### config.mk
export PLATFORM = ihp-sg13g2
export DESIGN_NAME = alu_seq_ctrl
export DESIGN_NICKNAME = d
export VERILOG_FILES = /design/src/rtl/alu_seq_ctrl.sv
export SDC_FILE = /design/constraint.sdc
export NUM_CORES = 1
export LEC_CHECK = 0
export ABC_AREA = 1
export BUFFER_PORTS_ARGS = -buffer_cell sg13g2_buf_2
export CORE_MARGIN = 24
export CORE_UTILIZATION = 55
export DETAILED_ROUTE_END_ITERATION = 7
export MAX_ROUTING_LAYER = Metal4
export PLACE_DENSITY = 0.8
export SETUP_SLACK_MARGIN = 0.02
export SYNTH_ARGS = -nofsm -noshare
export SYNTH_HDL_FRONTEND = slang
export SYNTH_SLANG_ARGS = --single-unit
### constraint.sdc
create_clock -name clk -period 1.1 [get_ports clk]
set_input_delay 0.055 -clock clk [delete_from_list [all_inputs] [get_ports clk]]
set_output_delay 0.055 -clock clk [all_outputs]
set_load 0.02 [all_outputs]
### src/rtl/alu_seq_ctrl.sv
// alu_seq_ctrl: runs a WIDTH-bit ALU op through a 2-bit slice, LSD first.
// Ports: clk, rst_n, start/op/a/b in; busy, done, result, cout, eq out.
module alu_seq_ctrl #(
  parameter int WIDTH = 8
) (
  input  logic             clk,
  input  logic             rst_n,
  input  logic             start,
  input  logic [2:0]       op,
  input  logic [WIDTH-1:0] a,
  input  logic [WIDTH-1:0] b,
  output logic             busy,
  output logic             done,
  output logic [WIDTH-1:0] result,
  output logic             cout,
  output logic             eq
);

  localparam int N  = WIDTH / 2;
  localparam int SW = (N > 1) ? $clog2(N) : 1;

  typedef enum logic [1:0] {
    IDLE,
    RUN,
    DONE
  } state_t;

  state_t state, state_nx;

  logic [WIDTH-1:0] sa, sb, wr, wr_nx;
  logic [2:0]       sop;
  logic             carry, eq_acc;
  logic [SW-1:0]    step;

  logic [1:0] da, db, r;
  logic [2:0] sum;
  logic       c, last;

  always_comb begin
    da  = sa[1:0];
    db  = sb[1:0];
    sum = {1'b0, da} + {1'b0, db} + {2'b00, carry};
    r   = 2'b00;
    c   = 1'b0;
    unique case (sop)
      3'b000: r = da & db;
      3'b001: r = da | db;
      3'b010: r = da ^ db;
      3'b011: r = ~(da | db);
      3'b100: r = da;
      3'b101: r = ~da;
      3'b110: r = db;
      3'b111: begin
        r = sum[1:0];
        c = sum[2];
      end
      default: r = 2'b00;
    endcase
  end

  // New digit enters at the top; works for WIDTH=2 too.
  assign wr_nx = WIDTH'({r, wr} >> 2);
  assign last  = (step == SW'(N - 1));

  always_comb begin
    state_nx = state;
    busy     = 1'b0;
    done     = 1'b0;
    unique case (state)
      IDLE: if (start) state_nx = RUN;
      RUN: begin
        busy = 1'b1;
        if (last) state_nx = DONE;
      end
      DONE: begin
        done     = 1'b1;
        state_nx = IDLE;
      end
      default: state_nx = IDLE;
    endcase
  end

  always_ff @(posedge clk or negedge rst_n) begin
    if (!rst_n) begin
      state  <= IDLE;
      sa     <= '0;
      sb     <= '0;
      wr     <= '0;
      sop    <= '0;
      carry  <= 1'b0;
      eq_acc <= 1'b0;
      step   <= '0;
      result <= '0;
      cout   <= 1'b0;
      eq     <= 1'b0;
    end else begin
      state <= state_nx;
      if (state == IDLE && start) begin
        sa     <= a;
        sb     <= b;
        sop    <= op;
        carry  <= 1'b0;
        eq_acc <= 1'b1;
        step   <= '0;
      end else if (state == RUN) begin
        sa     <= sa >> 2;
        sb     <= sb >> 2;
        wr     <= wr_nx;
        carry  <= c;
        eq_acc <= eq_acc & (da == db);
        step   <= step + 1'b1;
        if (last) begin
          result <= wr_nx;
          cout   <= c;
          eq     <= eq_acc & (da == db);
        end
      end
    end
  end

endmodule

==> results of run 1 <==
## where the power goes
group          switching (W)  total, W  internal [W]
sequential          0.000281   0.00325       0.00297
clock               0.000336  0.000656      0.000319
combinational        0.00106   0.00175      0.000685
total                0.00168   0.00566       0.00398
## cell type report
class	count	area share, %
Clock buffer	9	3.14
Sequential cell	41	48.3
Multi-Input combinational cell	132	28.6
Inverter	34	4.58
Clock inverter	7	0.916
Timing Repair Buffer	59	14.5
## synth_stat cells
library cell / instances
sg13g2_nor3_2: 2
sg13g2_o21ai_1: 27
sg13g2_buf_1: 3
sg13g2_nand2_1: 40
sg13g2_nor2_1: 16
sg13g2_a22oi_1: 12
sg13g2_mux2_1: 5
sg13g2_nand2_2: 1
sg13g2_nor2_2: 1
sg13g2_nor2b_1: 1
sg13g2_dfrbpq_1: 41
sg13g2_nand3_1: 7
sg13g2_a21oi_1: 15
sg13g2_buf_8: 2
sg13g2_inv_1: 32
sg13g2_nor3_1: 4
sg13g2_nand2b_1: 1
sg13g2_inv_2: 2
## logic make-up (layout without fill, tap and decap cells)
logic type             after synthesis  after routing
AOI/OAI and AO/OA                   54             54
buffers and inverters               39            109
DFF                                 41             41
muxes                                5              5
and+or+nand+nor                     73             73
## timing repair
| item | 4_1_cts | 5_1_grt |
|---|---|---|
| gates resized for setup | 0 | 4 |
| endpoints found under the hold margin | 7 | 1 |
| hold buffers | 7 | 1 |
| endpoints found under the setup margin | 0 | 4 |
## metrics by stage
step | cell area [um2] | total power [W] | std cells | utilization [%] | hold slack, ps
5_1_grt | 4160 | 0.00603 | 282 | 69.9 | 11.5
3_3_place_gp | 3850 | 0.00491 | 258 | 64.6 | 222
4_1_cts | 4130 | 0.00566 | 281 | 69.4 | 1.82
3_5_place_dp | 3850 | 0.00499 | 258 | 64.6 | 223
2_1_floorplan | 3450 | 0.00444 | 212 | - | 152
6_report | 4160 | 0.00566 | 282 | 69.9 | 10.3
## worst max-delay path: cells and delay by family (launching register included)
kind	cells	cell delay (ps)
buffers and inverters	2	250
and+or+nand+nor	2	250
DFF	1	190
muxes	1	190
## worst max path at each step
stage           endpoint  depth (start not counted)      from  slack (ps)
3_5_place_dp   result[1]                          5  state[1]         120
3_3_place_gp        cout                          5  state[1]         160
6_report            cout                          5  state[1]         100
4_1_cts             busy                          5  state[1]          70
5_1_grt        result[7]                          8    sop[0]           6
2_1_floorplan  result[1]                          5  state[1]         200
## routing by layer
metal	vias up	track usage, %
Metal1	864	-
Metal4	0	0
Metal3	35	7.99
Metal5	-	-
Metal2	699	14.0
## flip-flops by register name, summed over array words and instances, names as in the netlist
name	cells
sop	3
sb	8
eq_acc	1
result	8
sa	8
cout	1
wr	6
step	2
eq	1
state	2
carry	1
==> out/summary.txt, run 1 <==
Run status: completed
Total Routed Length: 5.96 mm
Setup slack on the worst flop-to-flop path: 100 ps
End of the worst register-to-register path: cout
Reported max-cap violation count: 0
Inserted Clock Buffers: 9
Synthesized instance count: 212
FMAX: 1000 MHz
Largest fanout of any net on the critical path: 8
Worst-path cell with the longest stage delay: sg13g2_buf_1
Critical path type: register to register
Post-synthesis simple-gate area fraction: 16.8%
Cell types occupying the most area after synthesis: sg13g2_dfrbpq_1 (58%), sg13g2_nand2_1 (8.4%), sg13g2_o21ai_1 (7.1%), sg13g2_inv_1 (5.1%), sg13g2_a21oi_1 (3.9%)
Worst ir drop on vdd: 16.3 mV
Worst setup skew after layout: 4.93 ps
Overall Global Routing Usage: 7.40%
Tightest slew margin relative to the limit: 91.3%
Total length of routed Metal4 wires: 145 um
Post-synthesis instance area: 3450 um2
Worst path required time: 1200 ps
Buffers on Ports: 33
Reg2Reg Depth: 5
Average cell area after synthesis: 16.3 um2
Number of inserted filler cells in the final layout: 296
Largest family of logic cells by synthesized area: simple AND/OR/NAND/NOR gates
Top-level port count: 34
Detail Route Antenna Nets: 0
Root buffer cell: sg13g2_buf_4
Iteration count of the initial detailed-routing pass: 4
Leading cell types in the layout, fill and taps excluded: sg13g2_dfrbpq_1 (41), sg13g2_nand2_1 (40), sg13g2_inv_1 (38), sg13g2_buf_2 (38), sg13g2_o21ai_1 (27)
Mux contribution to synthesized area: 2.63%
Number of vias in the routed layout: 1,598
Sequence of cells on the critical path: inv_1 > nand2_2 > nor3_2 > buf_1 > mux2_1
Share of final-layout standard cells stronger than drive strength 1: 20.2%
Number of cell rows: 20
CTS tree: done
Routed vias/inst: 5.67
Metal3 wire length: 2.57 mm
Full die area: 16,200 um2
Synth Register Bits: 41
Post-DP HPWL: 4.70 mm
Worst Hold Endpoint: sa[6]
Arrival time of data at the critical path endpoint: 1100 ps
Final max-slew violation count: 0
Wire length of the first global-routing pass: 9.58 mm
Number of nets in the layout: 299
Most frequent standard cell in the layout excluding fill and tap cells: sg13g2_dfrbpq_1
Number of antenna violations at the first check in global routing: 0
Later-pin clock latency in the skew report: 220 ps
Launching element type of the critical path: register
Final period utilization: 90.5%
Pins over their fanout limit: 0
Horizontal die dimension: 127 um
Register cell area after layout: 2010 um2
Worst reg2reg path startpoint: state[1]
Clock period minus final worst setup slack: 996 ps
Number of H-tree levels: 3
Syn-to-layout area delta: 20.6%
Parity-gate share of the synthesized area counting xor and xnor cells: 0%
Starting density of the core: 57.9%
Number of synthesis warnings: 1
Number of diodes: 0
Total routed wire length on the Metal2 layer: 3.24 mm
Number of well-tap cells placed: 0
Hold Fails Final Rpt: 0
Worst hold stages: 3
Largest stage delay on the critical path: 200 ps
Share of Yosys cell area claimed by the top area cell type: 58.3%
Synth cell types: 18
Worst-margin pin slew: 217 ps
Startpoint of the lowest-slack hold path: a[6]
Number of post-CTS setup repair buffers: 0
Path category of the worst min-delay check: input port to register
Mapped Nets: 234
Routability-driven placement congestion ratio: 0.600
Multi-input gate area in the final layout: 1190 um2
Area fraction in compound gates after synthesis: 14.8%
Minimum setup slack after placement: 121 ps
Highest layer used for signal routing: Metal4
Core footprint: 5950 um2
Longest Clk Path Bufs: 2
Proportion of synthesized chip area in sequential cells: 58.3%
Clock sink count: 41
RSZ-0062 raised after global routing: no
Capturing element type of the critical path: register
Total of endpoints with negative setup slack in the final report: 0
Clk slew on worst S/H paths: 40 ps
Total grt overflow: 0
Number of DRC violations after detailed routing: 0
Number of DRC violations after detailed-routing iteration 0: 119
Height of the chip: 127 um
Number of global-route vias before repair: 1,606
Mean routed wirelength per cell: 21.1 um
Total Neg Setup Slack: 0 ps
Fin worst setup slack: 104 ps
Static leakage power: 135 nW
Synth area leader: sg13g2_dfrbpq_1
Ratio of total power to cell area: 1360 nW/um2
Largest net degree at the start of global routing: 9
(Power assumes the default switching activity.)
==> inputs of run 2 (changes only) <==
- CORE_UTILIZATION: 55 -> 60
- PLACE_DENSITY: 0.8 -> 0.87
- clock period: 1.1 -> 1.2 ns (I/O delays scaled with it)
==> out/summary.txt, run 2 (same netlist as run 1, synthesis figures left out) <==
Run status: completed
Root buffer cell: sg13g2_buf_4
Inserted Clock Buffers: 9
Top-level port count: 34
Number of diodes: 0
Clock sink count: 41
# resized after CTS: 0
Number of antenna violations at the first check in global routing: 0
Buffers on Ports: 33
Static leakage power: 105 nW
Overall Global Routing Usage: 7.94%
Total Routed Length: 6.01 mm
Longest Clk Path Bufs: 2
Hold Fails Final Rpt: 0
Worst ir drop on vdd: 13.9 mV
Worst setup skew after layout: 3.65 ps
Clk slew on worst S/H paths: 40 ps
Ratio of total power to cell area: 1260 nW/um2
Iteration count of the initial detailed-routing pass: 4
Top Registers: result x8, sa x8, sb x8
Tightest slew margin relative to the limit: 90.7%
Capturing element type of the critical path: register
Utilization after layout: 75.7%
Starting density of the core: 63.7%
FMAX: 976 MHz
Routed vias/inst: 5.61
Number of inserted filler cells in the final layout: 243
Full die area: 15,300 um2
Number of vias in the routed layout: 1,572
Number of nets in the layout: 297
Later-pin clock latency in the skew report: 230 ps
Total Neg Setup Slack: 0 ps
Share of final-layout standard cells stronger than drive strength 1: 17.5%
Pins over their fanout limit: 0
Number of cell rows: 19
Most frequent standard cell in the layout excluding fill and tap cells: sg13g2_dfrbpq_1
Leading cell types in the layout, fill and taps excluded: sg13g2_dfrbpq_1 (41), sg13g2_nand2_1 (40), sg13g2_inv_1 (39)
Total grt overflow: 0
Launching element type of the critical path: register
Dpl cells: 256
Final max-slew violation count: 0
Final period utilization: 85.4%
Mean routed wirelength per cell: 21.5 um
Height of the chip: 124 um
Final Instance Count excl. Fillers: 280
RSZ-0062 raised after global routing: no
Arrival time of data at the critical path endpoint: 1140 ps
Post-DP HPWL: 4.68 mm
Worst path required time: 1310 ps
Largest fanout of any net on the critical path: 7
Path category of the worst min-delay check: input port to register
CTS tree: done
Number of post-CTS setup repair buffers: 0
Number of H-tree levels: 3
Number of DRC violations after detailed-routing iteration 0: 68
Largest net degree at the start of global routing: 9
Wire length of the first global-routing pass: 9.94 mm
Routability-driven placement congestion ratio: 0.581
Total of endpoints with negative setup slack in the final report: 0
Core footprint: 5410 um2
Horizontal die dimension: 124 um
Reported max-cap violation count: 0
Number of global-route vias before repair: 1,605
Syn-to-layout area delta: 18.8%
Number of DRC violations after detailed routing: 0
Worst-margin pin slew: 233 ps
Detail Route Antenna Nets: 0
Clock period minus final worst setup slack: 1020 ps
Critical path type: register to register
Number of well-tap cells placed: 0
Post-cts hold buffer count: 8
==> run 2: cell count changes in the layout (fill, tap and decap cells not counted) <==
cell | previous run | this run
sg13g2_buf_8 | 2 | 0
sg13g2_inv_1 | 38 | 39
sg13g2_buf_2 | 38 | 34
sg13g2_inv_2 | 3 | 2
sg13g2_nor3_1 | 3 | 4
sg13g2_buf_1 | 11 | 15
sg13g2_nor3_2 | 3 | 2
==> run 2: worst max-delay path: stages, from the launching register on <==
cell and delay (ps):
sg13g2_dfrbpq_1 190, sg13g2_inv_1 60, sg13g2_nand2_2 120, sg13g2_nor3_2 200, sg13g2_buf_1 170, sg13g2_mux2_1 180
==> run 2: worst paths after layout <==
path / from / to / slack [ps] / cells after the start
worst max-delay path: state[1] / result[1] / 180 / 5
worst min-delay path: b[0] / sb[0] / 30 / 3
worst max register to register: state[1] / result[1] / 180 / 5
worst min register to register: sa[6] / sa[6] / 290 / 2
max in group asynchronous: rst_n / wr[2] / 840 / 2
min in group asynchronous: rst_n / result[1] / 60 / 1
==> run 2: layout make-up <==
type	count	area, um2	share of cell area (%)
clock buffers	9	131	3.19
clock inverters	7	38.1	0.930
inverters	34	189	4.61
multi-input cells	132	1180	28.8
flip-flops and latches	41	2010	49.0
repair buffers	57	548	13.4
==> run 2: through the flow <==
step                      power [W]  setup WS (ps)  area [um2]  hold WS, ps
after floorplan             0.00407            299        3450          157
after global placement      0.00446            252        3800          225
after detailed placement    0.00455            189        3800          227
after CTS                   0.00517            176        4100         17.3
after global routing        0.00548           89.4        4100         9.78
final                       0.00514            175        4100         28.6
==> run 2: report_power, final <==
group | internal, W | switching [W]
clock | 0.000293 | 0.000312
sequential | 0.00272 | 0.000258
combinational | 0.000587 | 0.000970
total | 0.00361 | 0.00154
==> run 2: layer usage <==
metal	vias to the layer above	track usage, %	share of wire [%]	routed length [um]
Metal1	861	-	-	-
Metal2	678	15.3	56	3370
Metal3	33	8.42	42	2540
Metal4	0	0	1.8	111
Metal5	-	-	0	0
==> inputs of run 3 (changes only) <==
- PLACE_DENSITY: 0.87 -> 0.95
- RECOVER_POWER: default -> 100
- SLEW_MARGIN: default -> 20
==> out/summary.txt, run 3 (same netlist as run 1, synthesis figures left out) <==
Run status: completed
End of the worst register-to-register path: sop[2]
Height of the chip: 124 um
Static leakage power: 109 nW
Number of DRC violations after detailed routing: 0
Core footprint: 5410 um2
Hold Fails Final Rpt: 0
Later-pin clock latency in the skew report: 230 ps
Critical path type: register to register
Mean routed wirelength per cell: 22.2 um
Starting density of the core: 63.7%
Minimum setup slack after placement: 218 ps
Share of final-layout standard cells stronger than drive strength 1: 10.4%
Worst Hold Endpoint: sop[2]
Inserted Clock Buffers: 9
Total Neg Setup Slack: 0 ps
CTS tree: done
Clock sink count: 41
Total of endpoints with negative setup slack in the final report: 0
Root buffer cell: sg13g2_buf_4
Worst ir drop on vdd: 10.9 mV
Syn-to-layout area delta: 16.3%
Worst hold stages: 3
Final max-slew violation count: 0
Worst setup skew after layout: 6.64 ps
Arrival time of data at the critical path endpoint: 1120 ps
Number of H-tree levels: 3
Total grt overflow: 0
Setup slack on the worst flop-to-flop path: 180 ps
Number of vias in the routed layout: 1,613
Launching element type of the critical path: register
Startpoint of the lowest-slack hold path: op[2]
Clk slew on worst S/H paths: 40 ps
Final hold slack: 11.4 ps
Routability-driven placement congestion ratio: 0.593
Number of diodes: 0
Post-route design area: 4010 um2
Longest Clk Path Bufs: 2
Total Routed Length: 6.19 mm
Top-level port count: 34
Reg2Reg Depth: 5
Number of cell rows: 19
Capturing element type of the critical path: register
Full die area: 15,300 um2
Largest net degree at the start of global routing: 9
Overall Global Routing Usage: 8.22%
Final period utilization: 85.1%
# resized after CTS: 0
Top Registers: result x8, sa x8, sb x8
Wire length of the first global-routing pass: 10.2 mm
Worst path required time: 1300 ps
Iteration count of the initial detailed-routing pass: 4
Horizontal die dimension: 124 um
Path category of the worst min-delay check: input port to register
Tightest slew margin relative to the limit: 90.9%
Number of DRC violations after detailed-routing iteration 0: 108
Largest fanout of any net on the critical path: 7
Post-DP HPWL: 4.76 mm
Routed vias/inst: 5.78
Detail Route Antenna Nets: 0
Worst reg2reg path startpoint: state[0]
Buffers on Ports: 33
Worst-margin pin slew: 229 ps
Reported max-cap violation count: 0
Ratio of total power to cell area: 1270 nW/um2
Number of antenna violations at the first check in global routing: 0
RSZ-0062 raised after global routing: no
Placed Area: 3810 um2
Post-cts hold buffer count: 5
Number of nets in the layout: 296
Clock period minus final worst setup slack: 1020 ps
Number of post-CTS setup repair buffers: 0
FMAX: 980 MHz
Fin worst setup slack: 179 ps
Number of well-tap cells placed: 0
Number of global-route vias before repair: 1,611
Pins over their fanout limit: 0
Leading cell types in the layout, fill and taps excluded: sg13g2_inv_1 (41), sg13g2_nand2_1 (41), sg13g2_dfrbpq_1 (41)
-- run 3: cell count changes in the layout (fill, tap and decap cells not counted), moves of 2 or more --
| cell | previous run | this run |
|---|---|---|
| sg13g2_dlygate4sd3_1 | 8 | 5 |
| sg13g2_nor3_1 | 4 | 6 |
| sg13g2_inv_2 | 2 | 0 |
| sg13g2_inv_1 | 39 | 41 |
| sg13g2_buf_1 | 15 | 31 |
| sg13g2_nor3_2 | 2 | 0 |
| sg13g2_buf_2 | 34 | 20 |
-- run 3: report_power, final --
part | internal, W | switching (W)
combinational | 0.000539 | 0.000970
sequential | 0.00272 | 0.000250
clock | 0.000293 | 0.000318
-- run 3: critical path: stages (launching register included) --
cell             delay [ps]
sg13g2_dfrbpq_1         200
sg13g2_nor3_1           180
sg13g2_buf_1            200
sg13g2_buf_1            190
sg13g2_nand2_1           80
sg13g2_o21ai_1           50
-- run 3: layer usage --
layer,wire length [um],global-route usage [%]
Metal5,0,-
Metal4,115,0
Metal3,2530,8.46
Metal2,3540,16.1
-- run 3: how the worst max path moves through the flow --
stage | slack, ps | start | endpoint | cells after the start
2_1_floorplan | 300 | state[1] | result[1] | 5
3_3_place_gp | 290 | sop[1] | wr[7] | 8
3_5_place_dp | 220 | sa[0] | wr[7] | 8
4_1_cts | 210 | sa[0] | wr[7] | 8
5_1_grt | 70 | state[1] | result[4] | 5
6_report | 180 | state[0] | sop[2] | 5
-- run 3: cell type report --
cell class	count	area [um2]
Inverter	34	185
Clock buffer	9	131
Fill cell	252	1400
Timing Repair Buffer	56	488
Sequential cell	41	2010
Multi-Input combinational cell	132	1160
Clock inverter	7	38.1
-- run 3: stage by stage --
step	util (%)	instances	total power (W)
6_report	74.1	279	0.00509
2_1_floorplan	-	212	0.00407
4_1_cts	75.1	279	0.00518
5_1_grt	74.1	279	0.00542
3_5_place_dp	70.5	258	0.00455
3_3_place_gp	70.5	258	0.00445
